$ cat src/rtl/dma_axi_wr_engine.sv
// dma_axi_wr_engine: DMA write-side burst engine on an AXI4 write port.
// Splits one command into INCR bursts that never cross a 4 KB page.
module dma_axi_wr_engine #(
   parameter int ADDR_W    = 64,
   parameter int DATA_W    = 64,
   parameter int LEN_W     = 20,
   parameter int MAX_BURST = 16,
   parameter int MAX_OUTST = 4
) (
   input  logic                clk,
   input  logic                rstn,
   input  logic                cmd_valid,
   output logic                cmd_ready,
   input  logic [ADDR_W-1:0]   cmd_addr,
   input  logic [LEN_W-1:0]    cmd_beats,
   input  logic                s_valid,
   output logic                s_ready,
   input  logic [DATA_W-1:0]   s_data,
   output logic                done,
   output logic                done_err,
   output logic                busy,
   output logic                aw_valid,
   input  logic                aw_ready,
   output logic [ADDR_W-1:0]   aw_addr,
   output logic [7:0]          aw_len,
   output logic [2:0]          aw_size,
   output logic [1:0]          aw_burst,
   output logic [3:0]          aw_id,
   output logic                w_valid,
   input  logic                w_ready,
   output logic [DATA_W-1:0]   w_data,
   output logic [DATA_W/8-1:0] w_strb,
   output logic                w_last,
   input  logic                b_valid,
   output logic                b_ready,
   input  logic [1:0]          b_resp
);

   localparam int NB   = DATA_W / 8;
   localparam int SZ   = $clog2(NB);
   localparam int BL_W = $clog2(MAX_BURST) + 1;
   localparam int OS_W = 4;

   typedef enum logic [2:0] {
      S_IDLE,
      S_CALC,
      S_ADDR,
      S_DATA,
      S_DRAIN,
      S_FIN
   } state_t;

   state_t            state_q, state_d;
   logic [ADDR_W-1:0] addr_q, addr_d;
   logic [LEN_W-1:0]  rem_q, rem_d;
   logic [BL_W-1:0]   bl_q, bl_d;
   logic [BL_W-1:0]   beat_q, beat_d;
   logic [OS_W-1:0]   outst_q, outst_d;
   logic              err_q, err_d;
   logic              busy_q, busy_d;

   logic [12:0]       room_bytes;
   logic [12:0]       room_beats;
   logic [12:0]       lim;
   logic              aw_hs;
   logic              b_hs;
   logic              b_err;

   // Burst length: limited by remaining beats, MAX_BURST and the 4 KB page.
   always_comb begin
      room_bytes = 13'h1000 - {1'b0, addr_q[11:0]};
      room_beats = room_bytes >> SZ;
      lim        = 13'(MAX_BURST);
      if (room_beats < lim) lim = room_beats;
      if (32'(rem_q) < 32'(lim)) lim = 13'(rem_q);
   end

   always_comb begin
      state_d   = state_q;
      addr_d    = addr_q;
      rem_d     = rem_q;
      bl_d      = bl_q;
      beat_d    = beat_q;
      busy_d    = busy_q;
      cmd_ready = 1'b0;
      s_ready   = 1'b0;
      aw_valid  = 1'b0;
      w_valid   = 1'b0;
      w_last    = 1'b0;
      done      = 1'b0;
      done_err  = 1'b0;
      unique case (state_q)
         S_IDLE: begin
            cmd_ready = 1'b1;
            if (cmd_valid) begin
               addr_d  = cmd_addr;
               rem_d   = cmd_beats;
               busy_d  = 1'b1;
               state_d = (cmd_beats == '0) ? S_FIN : S_CALC;
            end
         end
         S_CALC: begin
            bl_d = BL_W'(lim);
            if (outst_q < OS_W'(MAX_OUTST)) state_d = S_ADDR;
         end
         S_ADDR: begin
            aw_valid = 1'b1;
            if (aw_ready) begin
               beat_d  = '0;
               state_d = S_DATA;
            end
         end
         S_DATA: begin
            s_ready = w_ready;
            w_valid = s_valid;
            w_last  = (beat_q == bl_q - BL_W'(1));
            if (s_valid && w_ready) begin
               rem_d  = rem_q - LEN_W'(1);
               beat_d = beat_q + BL_W'(1);
               if (w_last) begin
                  addr_d  = addr_q + (ADDR_W'(bl_q) << SZ);
                  state_d = (rem_d != '0) ? S_CALC : S_DRAIN;
               end
            end
         end
         S_DRAIN: begin
            if (outst_q == '0) state_d = S_FIN;
         end
         S_FIN: begin
            done     = 1'b1;
            done_err = err_q;
            busy_d   = 1'b0;
            state_d  = S_IDLE;
         end
         default: state_d = S_IDLE;
      endcase
   end

   assign aw_addr  = addr_q;
   assign aw_len   = 8'(bl_q - BL_W'(1));
   assign aw_size  = 3'(SZ);
   assign aw_burst = 2'b01;
   assign aw_id    = '0;
   assign w_data   = s_data;
   assign w_strb   = '1;
   assign b_ready  = 1'b1;
   assign busy     = busy_q;

   assign aw_hs = aw_valid & aw_ready;
   assign b_hs  = b_valid & b_ready;
   assign b_err = (b_resp == 2'b10) || (b_resp == 2'b11);

   // A stray B with nothing outstanding leaves the count pinned at zero.
   always_comb begin
      outst_d = outst_q;
      if (aw_hs && !b_hs) begin
         outst_d = outst_q + OS_W'(1);
      end else if (b_hs && !aw_hs && outst_q != '0) begin
         outst_d = outst_q - OS_W'(1);
      end
      err_d = err_q | (b_hs & b_err);
      if (state_q == S_FIN) err_d = 1'b0;
   end

   always_ff @(posedge clk or negedge rstn) begin
      if (!rstn) begin
         state_q <= S_IDLE;
         addr_q  <= '0;
         rem_q   <= '0;
         bl_q    <= '0;
         beat_q  <= '0;
         outst_q <= '0;
         err_q   <= 1'b0;
         busy_q  <= 1'b0;
      end else begin
         state_q <= state_d;
         addr_q  <= addr_d;
         rem_q   <= rem_d;
         bl_q    <= bl_d;
         beat_q  <= beat_d;
         outst_q <= outst_d;
         err_q   <= err_d;
         busy_q  <= busy_d;
      end
   end

   a_b_outst: assert property (
      @(posedge clk) disable iff (!rstn) b_valid |-> (outst_q != '0));

   a_aw_hold: assert property (
      @(posedge clk) disable iff (!rstn)
      (aw_valid && !aw_ready) |=>
      (aw_valid && $stable(aw_addr) && $stable(aw_len)));

endmodule

$ cat config.mk
export PLATFORM = ihp-sg13g2
export DESIGN_NAME = dma_axi_wr_engine
export DESIGN_NICKNAME = d
export VERILOG_FILES = /design/src/rtl/dma_axi_wr_engine.sv
export SDC_FILE = /design/constraint.sdc
export NUM_CORES = 1
export LEC_CHECK = 0
export ABC_AREA = 1
export BUFFER_PORTS_ARGS = -buffer_cell sg13g2_buf_2
export CAP_MARGIN = 20
export CORE_MARGIN = 17
export CORE_UTILIZATION = 40
export CTS_CLUSTER_SIZE = 4
export DETAILED_ROUTE_END_ITERATION = 8
export PLACE_DENSITY = 0.71
export SKIP_LAST_GASP = 1
export SLEW_MARGIN = 10
export SYNTH_ARGS = -nofsm -noshare
export SYNTH_HDL_FRONTEND = slang
export SYNTH_SLANG_ARGS = --single-unit
export TNS_END_PERCENT = 5
$ cat constraint.sdc
create_clock -name clk -period 3.2 [get_ports clk]
set_input_delay 0.64 -clock clk [delete_from_list [all_inputs] [get_ports clk]]
set_output_delay 0.64 -clock clk [all_outputs]
set_load 0.005 [all_outputs]
$ cat ihp-sg13g2_excerpts/config.mk
# Excerpt of ihp-sg13g2/config.mk
# The design's config.mk overrides what is set with ?=.
export DONT_USE_CELLS += \
sg13g2_lgcp_1 \
sg13g2_sighold \
sg13g2_slgcp_1 \
sg13g2_dfrbp_2
export MIN_ROUTING_LAYER    ?= Metal2
export MAX_ROUTING_LAYER    ?= Metal5
$ cat ihp-sg13g2_excerpts/tech.lef
# Excerpt of ihp-sg13g2/lef/sg13g2_tech.lef
LAYER Metal1
  TYPE ROUTING ;
  DIRECTION HORIZONTAL ;
  PITCH 0.42 ;
  WIDTH 0.16 ;
END Metal1
LAYER Metal2
  TYPE ROUTING ;
  DIRECTION VERTICAL ;
  PITCH 0.48 ;
  WIDTH 0.20 ;
END Metal2
LAYER Metal3
  TYPE ROUTING ;
  DIRECTION HORIZONTAL ;
  PITCH 0.42 ;
  WIDTH 0.20 ;
END Metal3
LAYER Metal4
  TYPE ROUTING ;
  DIRECTION VERTICAL ;
  PITCH 0.48 ;
  WIDTH 0.20 ;
END Metal4
LAYER Metal5
  TYPE ROUTING ;
  DIRECTION HORIZONTAL ;
  PITCH 0.42 ;
  WIDTH 0.20 ;
END Metal5
# Excerpt of ihp-sg13g2/lef/sg13g2_stdcell.lef
SITE CoreSite
  CLASS CORE ;
  SIZE 0.48 BY 3.78 ;
END CoreSite
$ cat ihp-sg13g2_excerpts/setRC.tcl
# Excerpt of ihp-sg13g2/setRC.tcl
# Resistance in kohm and capacitance in pF, per um of wire. Final timing uses extracted values instead.
set_layer_rc -layer Metal2 -resistance 2.53519E-03 -capacitance 1.69121E-04
set_layer_rc -layer Metal3 -resistance 1.54329E-03 -capacitance 1.82832E-04
set_layer_rc -layer Metal4 -resistance 6.31424E-04 -capacitance 1.66454E-04
set_layer_rc -layer Metal5 -resistance 6.84051E-04 -capacitance 8.57431E-05
set_wire_rc -signal -resistance 2.07259E-03 -capacitance 1.73072E-04
set_wire_rc -clock -resistance 2.48603E-03 -capacitance 1.44812E-04
$ cat ihp-sg13g2_excerpts/cells.lib
/* Excerpt of the cell library that the flow read, with its values unchanged. Cells: for some kinds
   of gate, the type with the most total area after synthesis of run 1. Some cells of the worst
   setup path after synthesis of run 1 are included. Delay tables are given for some arcs of that
   path. Everything else is left out. */
/* ihp-sg13g2/lib/sg13g2_stdcell_typ_1p20V_25C.lib */
library (sg13g2_stdcell_typ_1p20V_25C) {
  delay_model : table_lookup;
  capacitive_load_unit (1,pf);
  leakage_power_unit : "1pW";
  time_unit : "1ns";
  voltage_unit : "1V";
  nom_temperature : 25;
  nom_voltage : 1.2;
  operating_conditions (sg13g2_stdcell_typ_1p20V_25C) {
    process : 1;
    temperature : 25;
    voltage : 1.2;
  }
  lu_table_template (TIMING_DELAY_7x7ds1) {
    variable_1 : input_net_transition;
    variable_2 : total_output_net_capacitance;
  }
  cell (sg13g2_dfrbpq_1) {
    area : 48.9888;
    cell_leakage_power : 510.516;
    pin (Q) {
      direction : "output";
      function : "IQ";
      timing () {
        related_pin : "CLK";
        timing_sense : non_unate;
        timing_type : rising_edge;
        cell_rise (TIMING_DELAY_7x7ds1) {
          index_1 ("0.0186, 0.0966, 0.174, 0.3294, 0.6408, 1.263, 2.5074");
          index_2 ("0.001, 0.0234, 0.039, 0.0648, 0.108, 0.18, 0.3");
          values ( \
            "0.156312, 0.221556, 0.264872, 0.336742, 0.456284, 0.655461, 0.98727", \
            "0.193883, 0.259702, 0.303134, 0.374646, 0.494267, 0.693571, 1.02603", \
            "0.219552, 0.28525, 0.328671, 0.400172, 0.519756, 0.718981, 1.05283", \
            "0.258003, 0.323679, 0.367198, 0.438686, 0.558207, 0.75734, 1.0894", \
            "0.313349, 0.378983, 0.422406, 0.494019, 0.613563, 0.812697, 1.14462", \
            "0.389671, 0.455303, 0.498808, 0.570266, 0.689911, 0.889149, 1.22102", \
            "0.492522, 0.55849, 0.601935, 0.673454, 0.793027, 0.992345, 1.32417" \
          );
        }
      }
    }
    pin (CLK) {
      direction : "input";
      capacitance : 0.00276968;
      rise_capacitance : 0.00296935;
      fall_capacitance : 0.00253673;
    }
    pin (D) {
      direction : "input";
      capacitance : 0.00141962;
      rise_capacitance : 0.00140953;
      fall_capacitance : 0.00142972;
    }
    pin (RESET_B) {
      direction : "input";
      capacitance : 0.00508666;
      rise_capacitance : 0.00509659;
      fall_capacitance : 0.00507838;
    }
    ff (IQ,IQN) {
      clear : "RESET_B'";
      clocked_on : "CLK";
      next_state : "D";
    }
  }
  cell (sg13g2_nand2_1) {
    area : 7.2576;
    cell_leakage_power : 81.2456;
    pin (Y) {
      direction : "output";
      function : "!(A*B)";
      timing () {
        related_pin : "A";
        timing_sense : negative_unate;
        timing_type : combinational;
        cell_rise (TIMING_DELAY_7x7ds1) {
          index_1 ("0.0186, 0.0966, 0.174, 0.3294, 0.6408, 1.263, 2.5074");
          index_2 ("0.001, 0.0234, 0.039, 0.0648, 0.108, 0.18, 0.3");
          values ( \
            "0.022718, 0.0868603, 0.130096, 0.20142, 0.320847, 0.520133, 0.85146", \
            "0.0437056, 0.129513, 0.174291, 0.246105, 0.365471, 0.565524, 0.89649", \
            "0.0541793, 0.163308, 0.213434, 0.287968, 0.407899, 0.606988, 0.938816", \
            "0.0673349, 0.215685, 0.278617, 0.36541, 0.493274, 0.695091, 1.0268", \
            "0.0822709, 0.29173, 0.37664, 0.49014, 0.644312, 0.865312, 1.20561", \
            "0.0964593, 0.388683, 0.511224, 0.665425, 0.871485, 1.1448, 1.53076", \
            "0.10454, 0.507495, 0.681373, 0.905076, 1.19194, 1.56387, 2.05647" \
          );
        }
      }
    }
    pin (A) {
      direction : "input";
      capacitance : 0.00288593;
      rise_capacitance : 0.00292764;
      fall_capacitance : 0.00284422;
    }
    pin (B) {
      direction : "input";
      capacitance : 0.00297812;
      rise_capacitance : 0.00309603;
      fall_capacitance : 0.0028602;
    }
  }
  cell (sg13g2_nor3_2) {
    area : 16.3296;
    pin (Y) {
      direction : "output";
      function : "!(A+B+C)";
      timing () {
        related_pin : "C";
        timing_sense : negative_unate;
        timing_type : combinational;
        cell_rise (TIMING_DELAY_7x7ds1) {
          index_1 ("0.0186, 0.0966, 0.174, 0.3294, 0.6408, 1.263, 2.5074");
          index_2 ("0.001, 0.0468, 0.078, 0.1296, 0.216, 0.36, 0.6");
          values ( \
            "0.0462979, 0.253526, 0.390759, 0.617562, 0.997037, 1.62928, 2.68308", \
            "0.0695274, 0.282839, 0.420789, 0.648393, 1.02916, 1.66096, 2.71514", \
            "0.0837911, 0.313448, 0.451341, 0.678827, 1.05892, 1.69223, 2.74592", \
            "0.103388, 0.372808, 0.514885, 0.74282, 1.1224, 1.75539, 2.80949", \
            "0.131708, 0.469908, 0.631673, 0.872589, 1.25616, 1.88833, 2.94145", \
            "0.171893, 0.606864, 0.806901, 1.08925, 1.50625, 2.1514, 3.20189", \
            "0.229713, 0.794729, 1.05377, 1.40776, 1.91268, 2.63493, 3.73142" \
          );
        }
      }
    }
    pin (A) {
      direction : "input";
      capacitance : 0.00575969;
      rise_capacitance : 0.00569391;
      fall_capacitance : 0.00582547;
    }
    pin (B) {
      direction : "input";
      capacitance : 0.0057518;
      rise_capacitance : 0.00575015;
      fall_capacitance : 0.00575344;
    }
    pin (C) {
      direction : "input";
      capacitance : 0.00557185;
      rise_capacitance : 0.00574315;
      fall_capacitance : 0.00540054;
    }
  }
  cell (sg13g2_o21ai_1) {
    area : 9.072;
    cell_leakage_power : 126.64;
    pin (Y) {
      direction : "output";
      function : "!((A1+A2)*B1)";
    }
    pin (A1) {
      direction : "input";
      capacitance : 0.00337155;
      rise_capacitance : 0.00346418;
      fall_capacitance : 0.00327892;
    }
    pin (A2) {
      direction : "input";
      capacitance : 0.0033406;
      rise_capacitance : 0.00352754;
      fall_capacitance : 0.00315366;
    }
    pin (B1) {
      direction : "input";
      capacitance : 0.00320963;
      rise_capacitance : 0.00329962;
      fall_capacitance : 0.00311964;
    }
  }
}
=== Use of the excerpt's cells after synthesis of run 1 ===
{| class="wikitable"
|+ Instances and area
! library cell !! number !! area (um^2)
|-
| dfrbpq_1 || 103 || 5045.8
|-
| o21ai_1 || 143 || 1297.3
|-
| nand2_1 || 126 || 914.5
|-
| nor3_2 || 8 || 130.6
|-
| other types (24) || 649 || 5563.9
|-
| all cells || 1029 || 12952.2
|}

=== Slew, load and delay along the worst setup path after synthesis of run 1 ===
OpenSTA, ideal clock, no wires.

* Path type: flip-flop to flip-flop
* Clock arrival at the launching flip-flop: 0.0000 ns

{| class="wikitable"
|+ Arcs
! library cell !! pins !! edges !! input transition (ns) !! fanout !! output load (pF) !! arc delay (ns)
|-
| dfrbpq_1 || CLK->Q || rise->rise || 0.0000 || 1 || 0.0087 || 0.1698
|-
| buf_8 || A->X || rise->rise || 0.0467 || 5 || 0.0229 || 0.0781
|-
| nand2_2 || A->Y || rise->fall || 0.0262 || 4 || 0.0119 || 0.0543
|-
| o21ai_1 || A1->Y || fall->rise || 0.0527 || 2 || 0.0086 || 0.1331
|-
| nand2_2 || A->Y || rise->fall || 0.1224 || 3 || 0.0087 || 0.0744
|-
| nand3_1 || A->Y || fall->rise || 0.0557 || 2 || 0.0058 || 0.0526
|-
| nand3_1 || A->Y || rise->fall || 0.0553 || 2 || 0.0085 || 0.1036
|-
| nand2_2 || A->Y || fall->rise || 0.0984 || 3 || 0.0094 || 0.0558
|-
| nand4_1 || A->Y || rise->fall || 0.0442 || 3 || 0.0113 || 0.1491
|-
| nor3_2 || C->Y || fall->rise || 0.1601 || 2 || 0.0058 || 0.1051
|-
| nand4_1 || A->Y || rise->fall || 0.0940 || 1 || 0.0036 || 0.1035
|-
| buf_4 || A->X || fall->fall || 0.0876 || 6 || 0.0217 || 0.1100
|-
| nor3_2 || C->Y || fall->rise || 0.0335 || 5 || 0.0194 || 0.1346
|-
| nand4_1 || A->Y || rise->fall || 0.1574 || 1 || 0.0036 || 0.1202
|-
| buf_4 || A->X || fall->fall || 0.0980 || 5 || 0.0194 || 0.1132
|-
| nor3_2 || C->Y || fall->rise || 0.0322 || 5 || 0.0169 || 0.1225
|-
| nand3_1 || A->Y || rise->fall || 0.1432 || 1 || 0.0036 || 0.0973
|-
| buf_4 || A->X || fall->fall || 0.0750 || 5 || 0.0201 || 0.1029
|-
| nor3_2 || C->Y || fall->rise || 0.0321 || 4 || 0.0111 || 0.0962
|-
| nand2_1 || A->Y || rise->fall || 0.1088 || 1 || 0.0028 || 0.0645
|-
| nand2_1 || A->Y || fall->rise || 0.0456 || 1 || 0.0029 || 0.0361
|-
| nand3_1 || A->Y || rise->fall || 0.0334 || 1 || 0.0028 || 0.0602
|-
| nand2_1 || A->Y || fall->rise || 0.0511 || 1 || 0.0029 || 0.0378
|-
| nand2_1 || A->Y || rise->fall || 0.0298 || 1 || 0.0014 || 0.0353
|}

* Arrival: 2.2102 ns
* Data required time: 3.0810 ns
* Setup slack: 0.8707 ns

==> impl_metrics.json, run 1 <==
{
  "power.ir.vdd_worst_v": 0.00501,
  "synth_cells": 1029,
  "number_of_buffer_and_inverter_stages_on_the_critical_path": 0,
  "vias_per_cell": 5.89,
  "post-layout-total-power_mw": 6.74,
  "power.share.clock_pct": 17.2,
  "synthDominantAreaCellType": "dfrbpq_1",
  "share_of_layout_cells_above_drive_strength_1_pct": 17.4,
  "post_drt_wl_per_cell_um": 25.3,
  "core-area_mm2": 0.0319,
  "grt_max_degree": 17,
  "worstSetupStartpointType": "register",
  "initial_antenna_violation_count": 0,
  "aggregate_routed_wire_length_um": 30100,
  "critical_path_depth": 19,
  "timing.critical_path.max_delay_family": "simple AND/OR/NAND/NOR gates",
  "grt_pass1_vias": 7169,
  "overall_die_area_mm2": 0.0458,
  "ioPinCount": 319,
  "num-nets-final": 1342,
  "max_cap_violations": 0,
  "diodes": 0,
  "die_height_um": 214,
  "worstReg2RegStart": "bl_q[0]",
  "crit_chain": "nand2_2 > o21ai_1 > nand2_2 > nand3_1 > nand3_1 > nand2_2 > nand4_1 > nor3_2 > nand4_1 > nor3_2 > nand4_1 > nor3_2 > nand3_1 > nor3_2 > nand2_1 > nand2_1 > nand3_1 > nand2_1 > nand2_2",
  "rsz0062_at_grt": "yes",
  "tritoncts": "done",
  "worst_skew_late_latency_ns": 0.31,
  "drtAntennaViolNets": 0,
  "setup.worst_path.class": "register to register",
  "via_count": 7016,
  "drv_fanout": 1,
  "violations": "max-fanout violations",
  "ff2ff_setup_slack_ns": 0.25,
  "yosysSeqAreaShare_pct": 39.0,
  "placement.cell_area_mm2": 0.0141,
  "power.density_cell_area_mw_per_mm2": 451,
  "dr.first_iter.drc_count": 404,
  "r2r.worst_path.cells": 19,
  "initial_core_util_pct": 40.6,
  "clkTransAtPathRegs_ns": 0.03,
  "min-delay-path-class": "register to register",
  "leakagePower_nw": 1130,
  "tap_cells": 0,
  "chipWidth_um": 214,
  "grt-ovfl-total": 0,
  "netlist_area_mm2": 0.0130,
  "yosysWarnings": 1,
  "period_needed_ns": 2.95,
  "tightestPinTransition_ns": 0.331,
  "max_freq_mhz": 339,
  "finalClockSkew_ns": 0.0224,
  "rows": 47,
  "slowest_delay_ns": 0.31,
  "design_area_mm2": 0.0150,
  "p_switching_mw": 2.33,
  "final_max_slew_viol_count": 0,
  "setup.worst_path.end_class": "register",
  "detail_route.first_pass.iterations": 5,
  "setup_viol": 0,
  "outcome": "finished with violations",
  "cts_sinks": 103,
  "cts-root-buf": "buf_8",
  "finalHoldViolations": 0,
  "globalplace.congestion": 0.526,
  "critPathSlowestCell": "nand4_1",
  "htree_num_levels": 4,
  "critical_path.max_fanout": 6,
  "gr-usage-all-layers_pct": 8.65,
  "worst_setup_path_startpoint": "bl_q[0]",
  "final_cycle_share_pct": 92.1,
  "hold_slack_ns": 0.291,
  "synth.top_cells.by_area": "dfrbpq_1 39%, o21ai_1 10%, nand2_1 7.1%",
  "worst_ep_required_time_ns": 3.39,
  "numCtsBuffers": 17,
  "power.switching_fraction_pct": 34.6,
  "cellInternalPower_mw": 4.41,
  "area_growth_pct": 15.5,
  "seq_power_share_pct": 44.0,
  "power.share.combinational_pct": 38.8,
  "grt_first_pass_wirelength_um": 46200,
  "clk_path_buf_depth": 2,
  "postSynthAreaPerCell_um2": 12.6,
  "remaining_drc_errors": 0,
  "port_buffers": 171,
  "fill_cells": 1977,
  "synth_seq_cells": 103,
  "crit_path_end": "aw_addr[61]",
  "synth_cell_types": 28,
  "synth.top_cell.area_share_pct": 39.0,
  "relSlewSlack_pct": 86.8,
  "place_hpwl_um": 24600,
  "worst_r2r_endpoint": "aw_addr[61]",
  "arrival_ns": 3.13
}
[layout by cell type (no fill, tap or decap), drive strengths merged, types with 2 or more instances in the layout]
master  synthesis  final
a21o           39     39
a21oi          70     70
a22oi          22     22
and2            4      4
buf           123    261
dfrbpq        103    103
inv           151    160
nand2         132    132
nand2b         12     12
nand3          36     36
nand3b          4      4
nand4          11     11
nor2           81     81
nor2b           5      5
nor3           36     36
nor4           13     13
o21ai         143    143
tiehi           1     12
tielo           1      6
xnor2          38     38
xor2            2      2
[worst min-delay path by stage]
stage                     depth (start not counted)  endpoint  start
after floorplan                                   2     err_q  err_q
after global placement                            2     err_q  err_q
after detailed placement                          2     err_q  err_q
after CTS                                         2     err_q  err_q
after global routing                              2     err_q  err_q
final                                             2     err_q  err_q
[worst reg2reg max path, stage by stage (launching register included)]
cell and delay (ns):
dfrbpq_1 0.24, nand2_2 0.10, o21ai_1 0.15, nand2_2 0.08, nand3_1 0.06, nand3_1 0.12
nand2_2 0.07, nand4_1 0.25, nor3_2 0.15, nand4_1 0.23, nor3_2 0.13, nand4_1 0.31
nor3_2 0.21, nand3_1 0.20, nor3_2 0.20, nand2_1 0.11, nand2_1 0.05, nand3_1 0.07
nand2_1 0.06, nand2_2 0.04
[layout make-up]
cell class / count / area [um^2] / area share (%)
inverter: 151 / 822 / 5.50
sequential: 103 / 5050 / 33.7
timing repair buffer: 244 / 2090 / 14.0
tie: 18 / 131 / 0.874
clock buffer: 17 / 749 / 5.01
clock inverter: 9 / 49.0 / 0.328
multi-input combinational: 650 / 6070 / 40.6
[repair_timing]
action,in CTS,in global routing
hold buffers,0,0
setup buffers,0,1
endpoints found under the setup margin,0,5
resized for setup,0,0
[power groups by stage]
stage	combinational [mW]	sequential [mW]	clock [mW]
after CTS	2.63	2.97	1.18
after detailed placement	2.61	2.98	0
after global placement	2.55	2.97	0
final	2.61	2.97	1.16
after global routing	2.96	3.03	1.24
after floorplan	1.75	2.90	0
[synth_stat cells (all sizes together)]
cell type  count
a21o          39
a21oi         70
a22oi         22
and2           4
buf          123
dfrbpq       103
inv          151
nand2        132
nand2b        12
nand3         36
nand3b         4
nand4         11
nor2          81
nor2b          5
nor3          36
nor4          13
o21ai        143
or2            1
or4            1
tiehi          1
tielo          1
xnor2         38
xor2           2
[per-stage QoR]
stage          TNS, ns  worst slack [ns]  util, %  std cells
2_1_floorplan        0             0.871        -       1045
3_3_place_gp         0             0.237     44.3       1165
3_5_place_dp         0             0.195     44.3       1165
4_1_cts              0             0.184     46.8       1191
5_1_grt        -0.0429           -0.0429     46.9       1192
6_report             0             0.252     46.9       1192
[metal layers]
layer	vias up	routed length (um)	global-route usage (%)
Metal1	3675	-	-
Metal4	5	738	0.337
Metal2	3188	16400	21.5
Metal5	-	41	0
Metal3	148	13000	13.6
[flip-flops by register name, indices dropped and copies added (netlist names)]
name and count:
outst_q 4, err_q 1, bl_q 5, busy 1, state_q 3, beat_q 5, rem_q 20, aw_addr 64
[cell families (layout without fill, tap and decap cells)]
group	count (synthesis)	count (layout)	share of synthesized area [%]
compound gates	274	274	20.6
flops	103	103	39.0
buf+inv	274	421	14.1
other cells	2	18	0.112
xor+xnor	40	40	4.48
simple gates	336	336	21.8
(Power assumes the default switching activity.)
==> inputs of run 2 (changes only) <==
Settings changed: PLACE_DENSITY 0.71 to 0.74.
Clock period 3.2 ns to 2.63 ns, I/O delays scaled along.
==> impl_metrics.json, run 2 (synthesis results as in run 1) <==
{
  "cts-root-buf": "buf_8",
  "power.switching_fraction_pct": 34.7,
  "number_of_buffer_and_inverter_stages_on_the_critical_path": 6,
  "leakagePower_nw": 1110,
  "critPathSlowestCell": "dfrbpq_2",
  "finalNonFillerCells": 1232,
  "via_count": 7329,
  "power.density_cell_area_mw_per_mm2": 543,
  "outcome": "finished with violations",
  "p_switching_mw": 2.89,
  "worst_setup_path_startpoint": "bl_q[0]",
  "rows": 47,
  "diodes": 0,
  "ioPinCount": 319,
  "worstSetupStartpointType": "register",
  "grt_pass1_vias": 7241,
  "port_buffers": 171,
  "drtAntennaViolNets": 0,
  "grt-ovfl-total": 0,
  "worst_ep_required_time_ns": 2.80,
  "tap_cells": 0,
  "origin_of_the_worst_min_delay_path": "err_q",
  "remaining_drc_errors": 0,
  "slowest_delay_ns": 0.19,
  "placement.cell_area_mm2": 0.0143,
  "setup_viol": 0,
  "initial_antenna_violation_count": 0,
  "violations": "max-fanout violations",
  "max_freq_mhz": 392,
  "num-nets-final": 1382,
  "min-delay-path-class": "register to register",
  "finalHoldViolations": 0,
  "chipWidth_um": 214,
  "detail_route.first_pass.iterations": 4,
  "setup.worst_path.class": "register to register",
  "relSlewSlack_pct": 88.7,
  "seqCellArea_mm2": 0.00505,
  "htree_num_levels": 4,
  "tightestPinTransition_ns": 0.283,
  "area_growth_pct": 18.3,
  "place_hpwl_um": 25000,
  "worst_skew_late_latency_ns": 0.31,
  "clk_path_buf_depth": 2,
  "critical_path.max_fanout": 4,
  "cellInternalPower_mw": 5.43,
  "die_height_um": 214,
  "cts_sinks": 103,
  "most-common-layout-cells": "179 x buf_2, 160 x inv_1, 143 x o21ai_1, 125 x nand2_1, 103 x buf_1",
  "timing.critical_path.max_delay_family": "simple AND/OR/NAND/NOR gates",
  "numPlacedInstances": 1181,
  "globalplace.congestion": 0.529,
  "initial_core_util_pct": 40.6,
  "share_of_layout_cells_above_drive_strength_1_pct": 18.3,
  "fill_cells": 1980,
  "setup_tns_ns": 0,
  "most_common_cell_after_layout_fill_and_taps_aside": "buf_2",
  "crit_chain": "nand2_2 > o21ai_1 > nand2_2 > nand3_1 > nand3_1 > nand2_2 > nand4_1 > buf_2 > nor3_2 > nand4_1 > buf_1 > nor3_2 > nand4_1 > buf_2 > nor3_2 > nand3_1 > buf_2 > buf_1 > buf_1 > o21ai_1 > o21ai_1 > nand2_1 > nand2b_1 > o21ai_1",
  "final_max_slew_viol_count": 0,
  "power.share.clock_pct": 17.0,
  "tritoncts": "done",
  "seq_power_share_pct": 43.3,
  "gr-usage-all-layers_pct": 8.85,
  "finalClockSkew_ns": 0.00986,
  "grt_first_pass_wirelength_um": 47200,
  "period_needed_ns": 2.55,
  "post_drt_wl_per_cell_um": 25.3,
  "dominant_cell_type_by_count_on_the_critical_path": "o21ai_1",
  "design_area_mm2": 0.0153,
  "final_cycle_share_pct": 96.9,
  "drv_fanout": 1,
  "core-area_mm2": 0.0319,
  "power.ir.vdd_worst_v": 0.0112,
  "numCtsBuffers": 17,
  "vias_per_cell": 5.95,
  "max_cap_violations": 0,
  "arrival_ns": 2.72,
  "rsz0062_at_grt": "yes",
  "grt_max_degree": 17,
  "aggregate_routed_wire_length_um": 31100,
  "cts_hold_buffers": 0,
  "largest_register_ff_count": 64,
  "multiInputGateArea_mm2": 0.00611,
  "setup.worst_path.end_class": "register",
  "overall_die_area_mm2": 0.0458,
  "clkTransAtPathRegs_ns": 0.03,
  "dr.first_iter.drc_count": 308,
  "power.share.combinational_pct": 39.7,
  "worstReg2RegStart": "bl_q[0]"
}
==> run 2: cell count changes in the layout (fill, tap and decap cells not counted), sizes merged <==
| cell | before | now |
|---|---|---|
| buf | 261 | 301 |
==> run 2: layer usage <==
metal	vias up	routed length (um)	track usage (%)
Metal5	-	0	0
Metal4	0	1280	0.270
Metal3	210	13500	13.9
Metal2	3372	16300	22.1
Metal1	3747	-	-
==> run 2: path summary, 6_finish.rpt <==
kind / depth (start not counted) / slack, ns / end
worst max register to register: 24 / 0.08 / aw_addr[52]
worst min register to register: 2 / 0.29 / err_q
min in group asynchronous: 1 / 0.52 / bl_q[0]
worst max-delay path: 24 / 0.08 / aw_addr[52]
max in group asynchronous: 4 / 1.44 / outst_q[1]
worst min-delay path: 2 / 0.29 / err_q
==> run 2: cell type report <==
cell class                      instances  share of cell area (%)
Clock buffer                           17                    4.89
Clock inverter                          9                   0.320
Inverter                              151                    5.37
Multi-Input combinational cell        650                    39.9
Sequential cell                       103                    33.0
Tie cell                               18                   0.853
Timing Repair Buffer                  284                    15.7
==> run 2: stage by stage <==
stage | power [mW] | util [%] | hold slack, ns | setup WS, ns
after floorplan | 5.65 | - | 0.266 | 0.301
after global placement | 6.79 | 44.8 | 0.279 | 0.0341
after detailed placement | 6.88 | 44.8 | 0.281 | -0.0979
after CTS | 8.34 | 47.6 | 0.290 | -0.0229
after global routing | 8.90 | 48.0 | 0.301 | -0.150
final | 8.32 | 48.0 | 0.294 | 0.0809
==> run 2: repair_timing <==
| item | in CTS | in global routing |
|---|---|---|
| setup endpoints to repair | 9 | 30 |
| setup buffers | 11 | 14 |
| resized for setup | 3 | 9 |
| gates cloned | 0 | 0 |
| pin swaps | 12 | 18 |
==> run 2: worst reg2reg max path, stage by stage, from the launching register on <==
cell and delay [ns]:
dfrbpq_2 0.19, nand2_2 0.07, o21ai_1 0.15, nand2_2 0.08
nand3_1 0.06, nand3_1 0.12, nand2_2 0.07, nand4_1 0.09
buf_2 0.11, nor3_2 0.11, nand4_1 0.13, buf_1 0.11
nor3_2 0.11, nand4_1 0.13, buf_2 0.14, nor3_2 0.10
nand3_1 0.12, buf_2 0.13, buf_1 0.08, buf_1 0.07
o21ai_1 0.09, o21ai_1 0.06, nand2_1 0.04, nand2b_1 0.06
o21ai_1 0.04
==> run 2: power groups by stage <==
stage | Combinational (mW) | Sequential [mW] | Clock (mW)
finish | 3.30 | 3.60 | 1.42
detailed placement | 3.27 | 3.62 | 0
floorplan | 2.13 | 3.52 | 0
CTS | 3.29 | 3.60 | 1.44
global route | 3.72 | 3.68 | 1.50
global placement | 3.19 | 3.60 | 0
==> inputs of run 3 (changes only) <==
Settings changed: PLACE_DENSITY 0.74 to 0.71, SLEW_MARGIN 10 to unset.
Clock period 2.63 ns to 3.07 ns, I/O delays scaled along.
==> impl_metrics.json, run 3 (synthesis results as in run 1) <==
{
  "design_area_mm2": 0.0150,
  "most_common_cell_after_layout_fill_and_taps_aside": "buf_2",
  "core-area_mm2": 0.0319,
  "drtAntennaViolNets": 0,
  "grt-ovfl-total": 0,
  "period_needed_ns": 2.82,
  "grt.metal2_usage_pct": 21.9,
  "gr-max-usage-layer": "Metal2",
  "tap_cells": 0,
  "num-nets-final": 1352,
  "metal3_routing_resource_usage_after_global_routing_pct": 13.0,
  "grt_max_degree": 17,
  "final_util_pct": 47.1,
  "placement.cell_area_mm2": 0.0142,
  "port_buffers": 171,
  "leakagePower_nw": 1120,
  "tightestPinTransition_ns": 0.272,
  "grt_first_pass_wirelength_um": 46100,
  "clkTransAtPathRegs_ns": 0.03,
  "overall_die_area_mm2": 0.0458,
  "via_count": 7009,
  "global_route.usage.metal4_pct": 0.270,
  "worst_ep_required_time_ns": 3.26,
  "cts-root-buf": "buf_8",
  "share_of_layout_cells_above_drive_strength_1_pct": 17.4,
  "aggregate_routed_wire_length_um": 30200,
  "numCtsBuffers": 17,
  "die_height_um": 214,
  "largest_register_ff_count": 64,
  "dr.first_iter.drc_count": 346,
  "post_drt_wl_per_cell_um": 25.1,
  "relSlewSlack_pct": 89.2,
  "cts_sinks": 103,
  "ioPinCount": 319,
  "gr-usage-all-layers_pct": 8.55,
  "most-common-layout-cells": "172 x buf_2, 160 x inv_1, 143 x o21ai_1, 126 x nand2_1, 103 x dfrbpq_1",
  "initial_core_util_pct": 40.6,
  "cts_hold_buffers": 0,
  "critical_path.max_fanout": 5,
  "finalClockSkew_ns": 0.00460,
  "power.ir.vdd_worst_v": 0.00548,
  "remaining_drc_errors": 0,
  "rows": 47,
  "htree_num_levels": 4,
  "max_cap_violations": 0,
  "area_growth_pct": 16.0,
  "final_cycle_share_pct": 91.7,
  "clk_path_buf_depth": 2,
  "initial_antenna_violation_count": 0,
  "globalplace.congestion": 0.526,
  "drv_fanout": 1,
  "detail_route.first_pass.iterations": 5,
  "place_hpwl_um": 24900,
  "chipWidth_um": 214,
  "worst_skew_late_latency_ns": 0.30,
  "final_max_slew_viol_count": 0,
  "setup_viol": 0,
  "arrival_ns": 3.00,
  "fill_cells": 1984,
  "min-delay-path-class": "register to register",
  "violations": "max-fanout violations",
  "worstSetupStartpointType": "register",
  "tritoncts": "done",
  "setup.worst_path.class": "register to register",
  "vias_per_cell": 5.83,
  "rsz0062_at_grt": "yes",
  "setup_tns_ns": 0,
  "finalHoldViolations": 0,
  "diodes": 0,
  "max_freq_mhz": 355,
  "grt_pass1_vias": 7083,
  "setup.worst_path.end_class": "register",
  "power.density_cell_area_mw_per_mm2": 466,
  "outcome": "finished with violations",
  "hold_slack_ns": 0.291
}
[run 3: cell count changes in the layout (fill, tap and decap cells not counted), moves of 3 or more]
| cell | before | now |
|---|---|---|
| nor3_2 | 12 | 8 |
| dfrbpq_2 | 3 | 0 |
| buf_1 | 103 | 81 |
| dfrbpq_1 | 100 | 103 |
| buf_2 | 179 | 172 |
| nor3_1 | 24 | 28 |
[run 3: area by class of cell]
cell class / instances / area, um^2 / area share (%)
clock buffer: 17 / 749 / 4.99
clock inverter: 9 / 49.0 / 0.326
inverter: 151 / 822 / 5.47
multi-input combinational: 650 / 6070 / 40.4
sequential: 103 / 5050 / 33.6
tie: 18 / 131 / 0.869
timing repair buffer: 254 / 2160 / 14.4
[run 3: final timing paths]
check                              from           to  slack, ns  depth (start not counted)
worst max-delay path            bl_q[0]  aw_addr[62]       0.25                         20
worst min-delay path              err_q        err_q       0.29                          2
worst max register to register  bl_q[0]  aw_addr[62]       0.25                         20
worst min register to register    err_q        err_q       0.29                          2
max in group asynchronous          rstn      bl_q[2]       1.73                          4
min in group asynchronous          rstn  aw_addr[36]       0.54                          1
[run 3: worst max-delay path: stages (launching register included)]
cell and delay [ns]:
dfrbpq_1 0.24, nand2_2 0.09, o21ai_1 0.15, nand2_2 0.09, nand3_1 0.06, nand3_1 0.12
nand2_2 0.06, nand4_1 0.22, nor3_2 0.14, nand4_1 0.18, buf_1 0.16, nor3_1 0.15
nand4_1 0.12, nor3_1 0.23, nand3_1 0.21, nor3_2 0.20, nand2_1 0.08, nand2_1 0.05
nand3_1 0.08, nand2_1 0.05, nand2_1 0.04
[run 3: through the flow]
| step | setup WS (ns) | total power [mW] | instances |
|---|---|---|---|
| after global routing | -0.106 | 7.49 | 1202 |
| after global placement | 0.168 | 5.77 | 1169 |
| final | 0.254 | 7.00 | 1202 |
| after CTS | 0.111 | 7.05 | 1195 |
| after floorplan | 0.741 | 4.84 | 1045 |
| after detailed placement | 0.124 | 5.83 | 1169 |
[run 3: power breakdown]
part | internal, mW | switching [mW] | total [mW]
sequential | 2.73 | 0.374 | 3.10
combinational | 1.08 | 1.62 | 2.70
clock | 0.789 | 0.410 | 1.20
total | 4.60 | 2.40 | 7.00
[run 3: metal layers]
metal	vias to the layer above	wire length [um]
Metal1	3693	-
Metal2	3140	16100
Metal3	176	12900
Metal4	0	1160
Metal5	-	0
[run 3: what timing repair did]
item	4_1_cts	5_1_grt
endpoints found under the hold margin	0	0
endpoints found under the setup margin	0	13
setup buffers	0	7
gates resized for setup	0	0
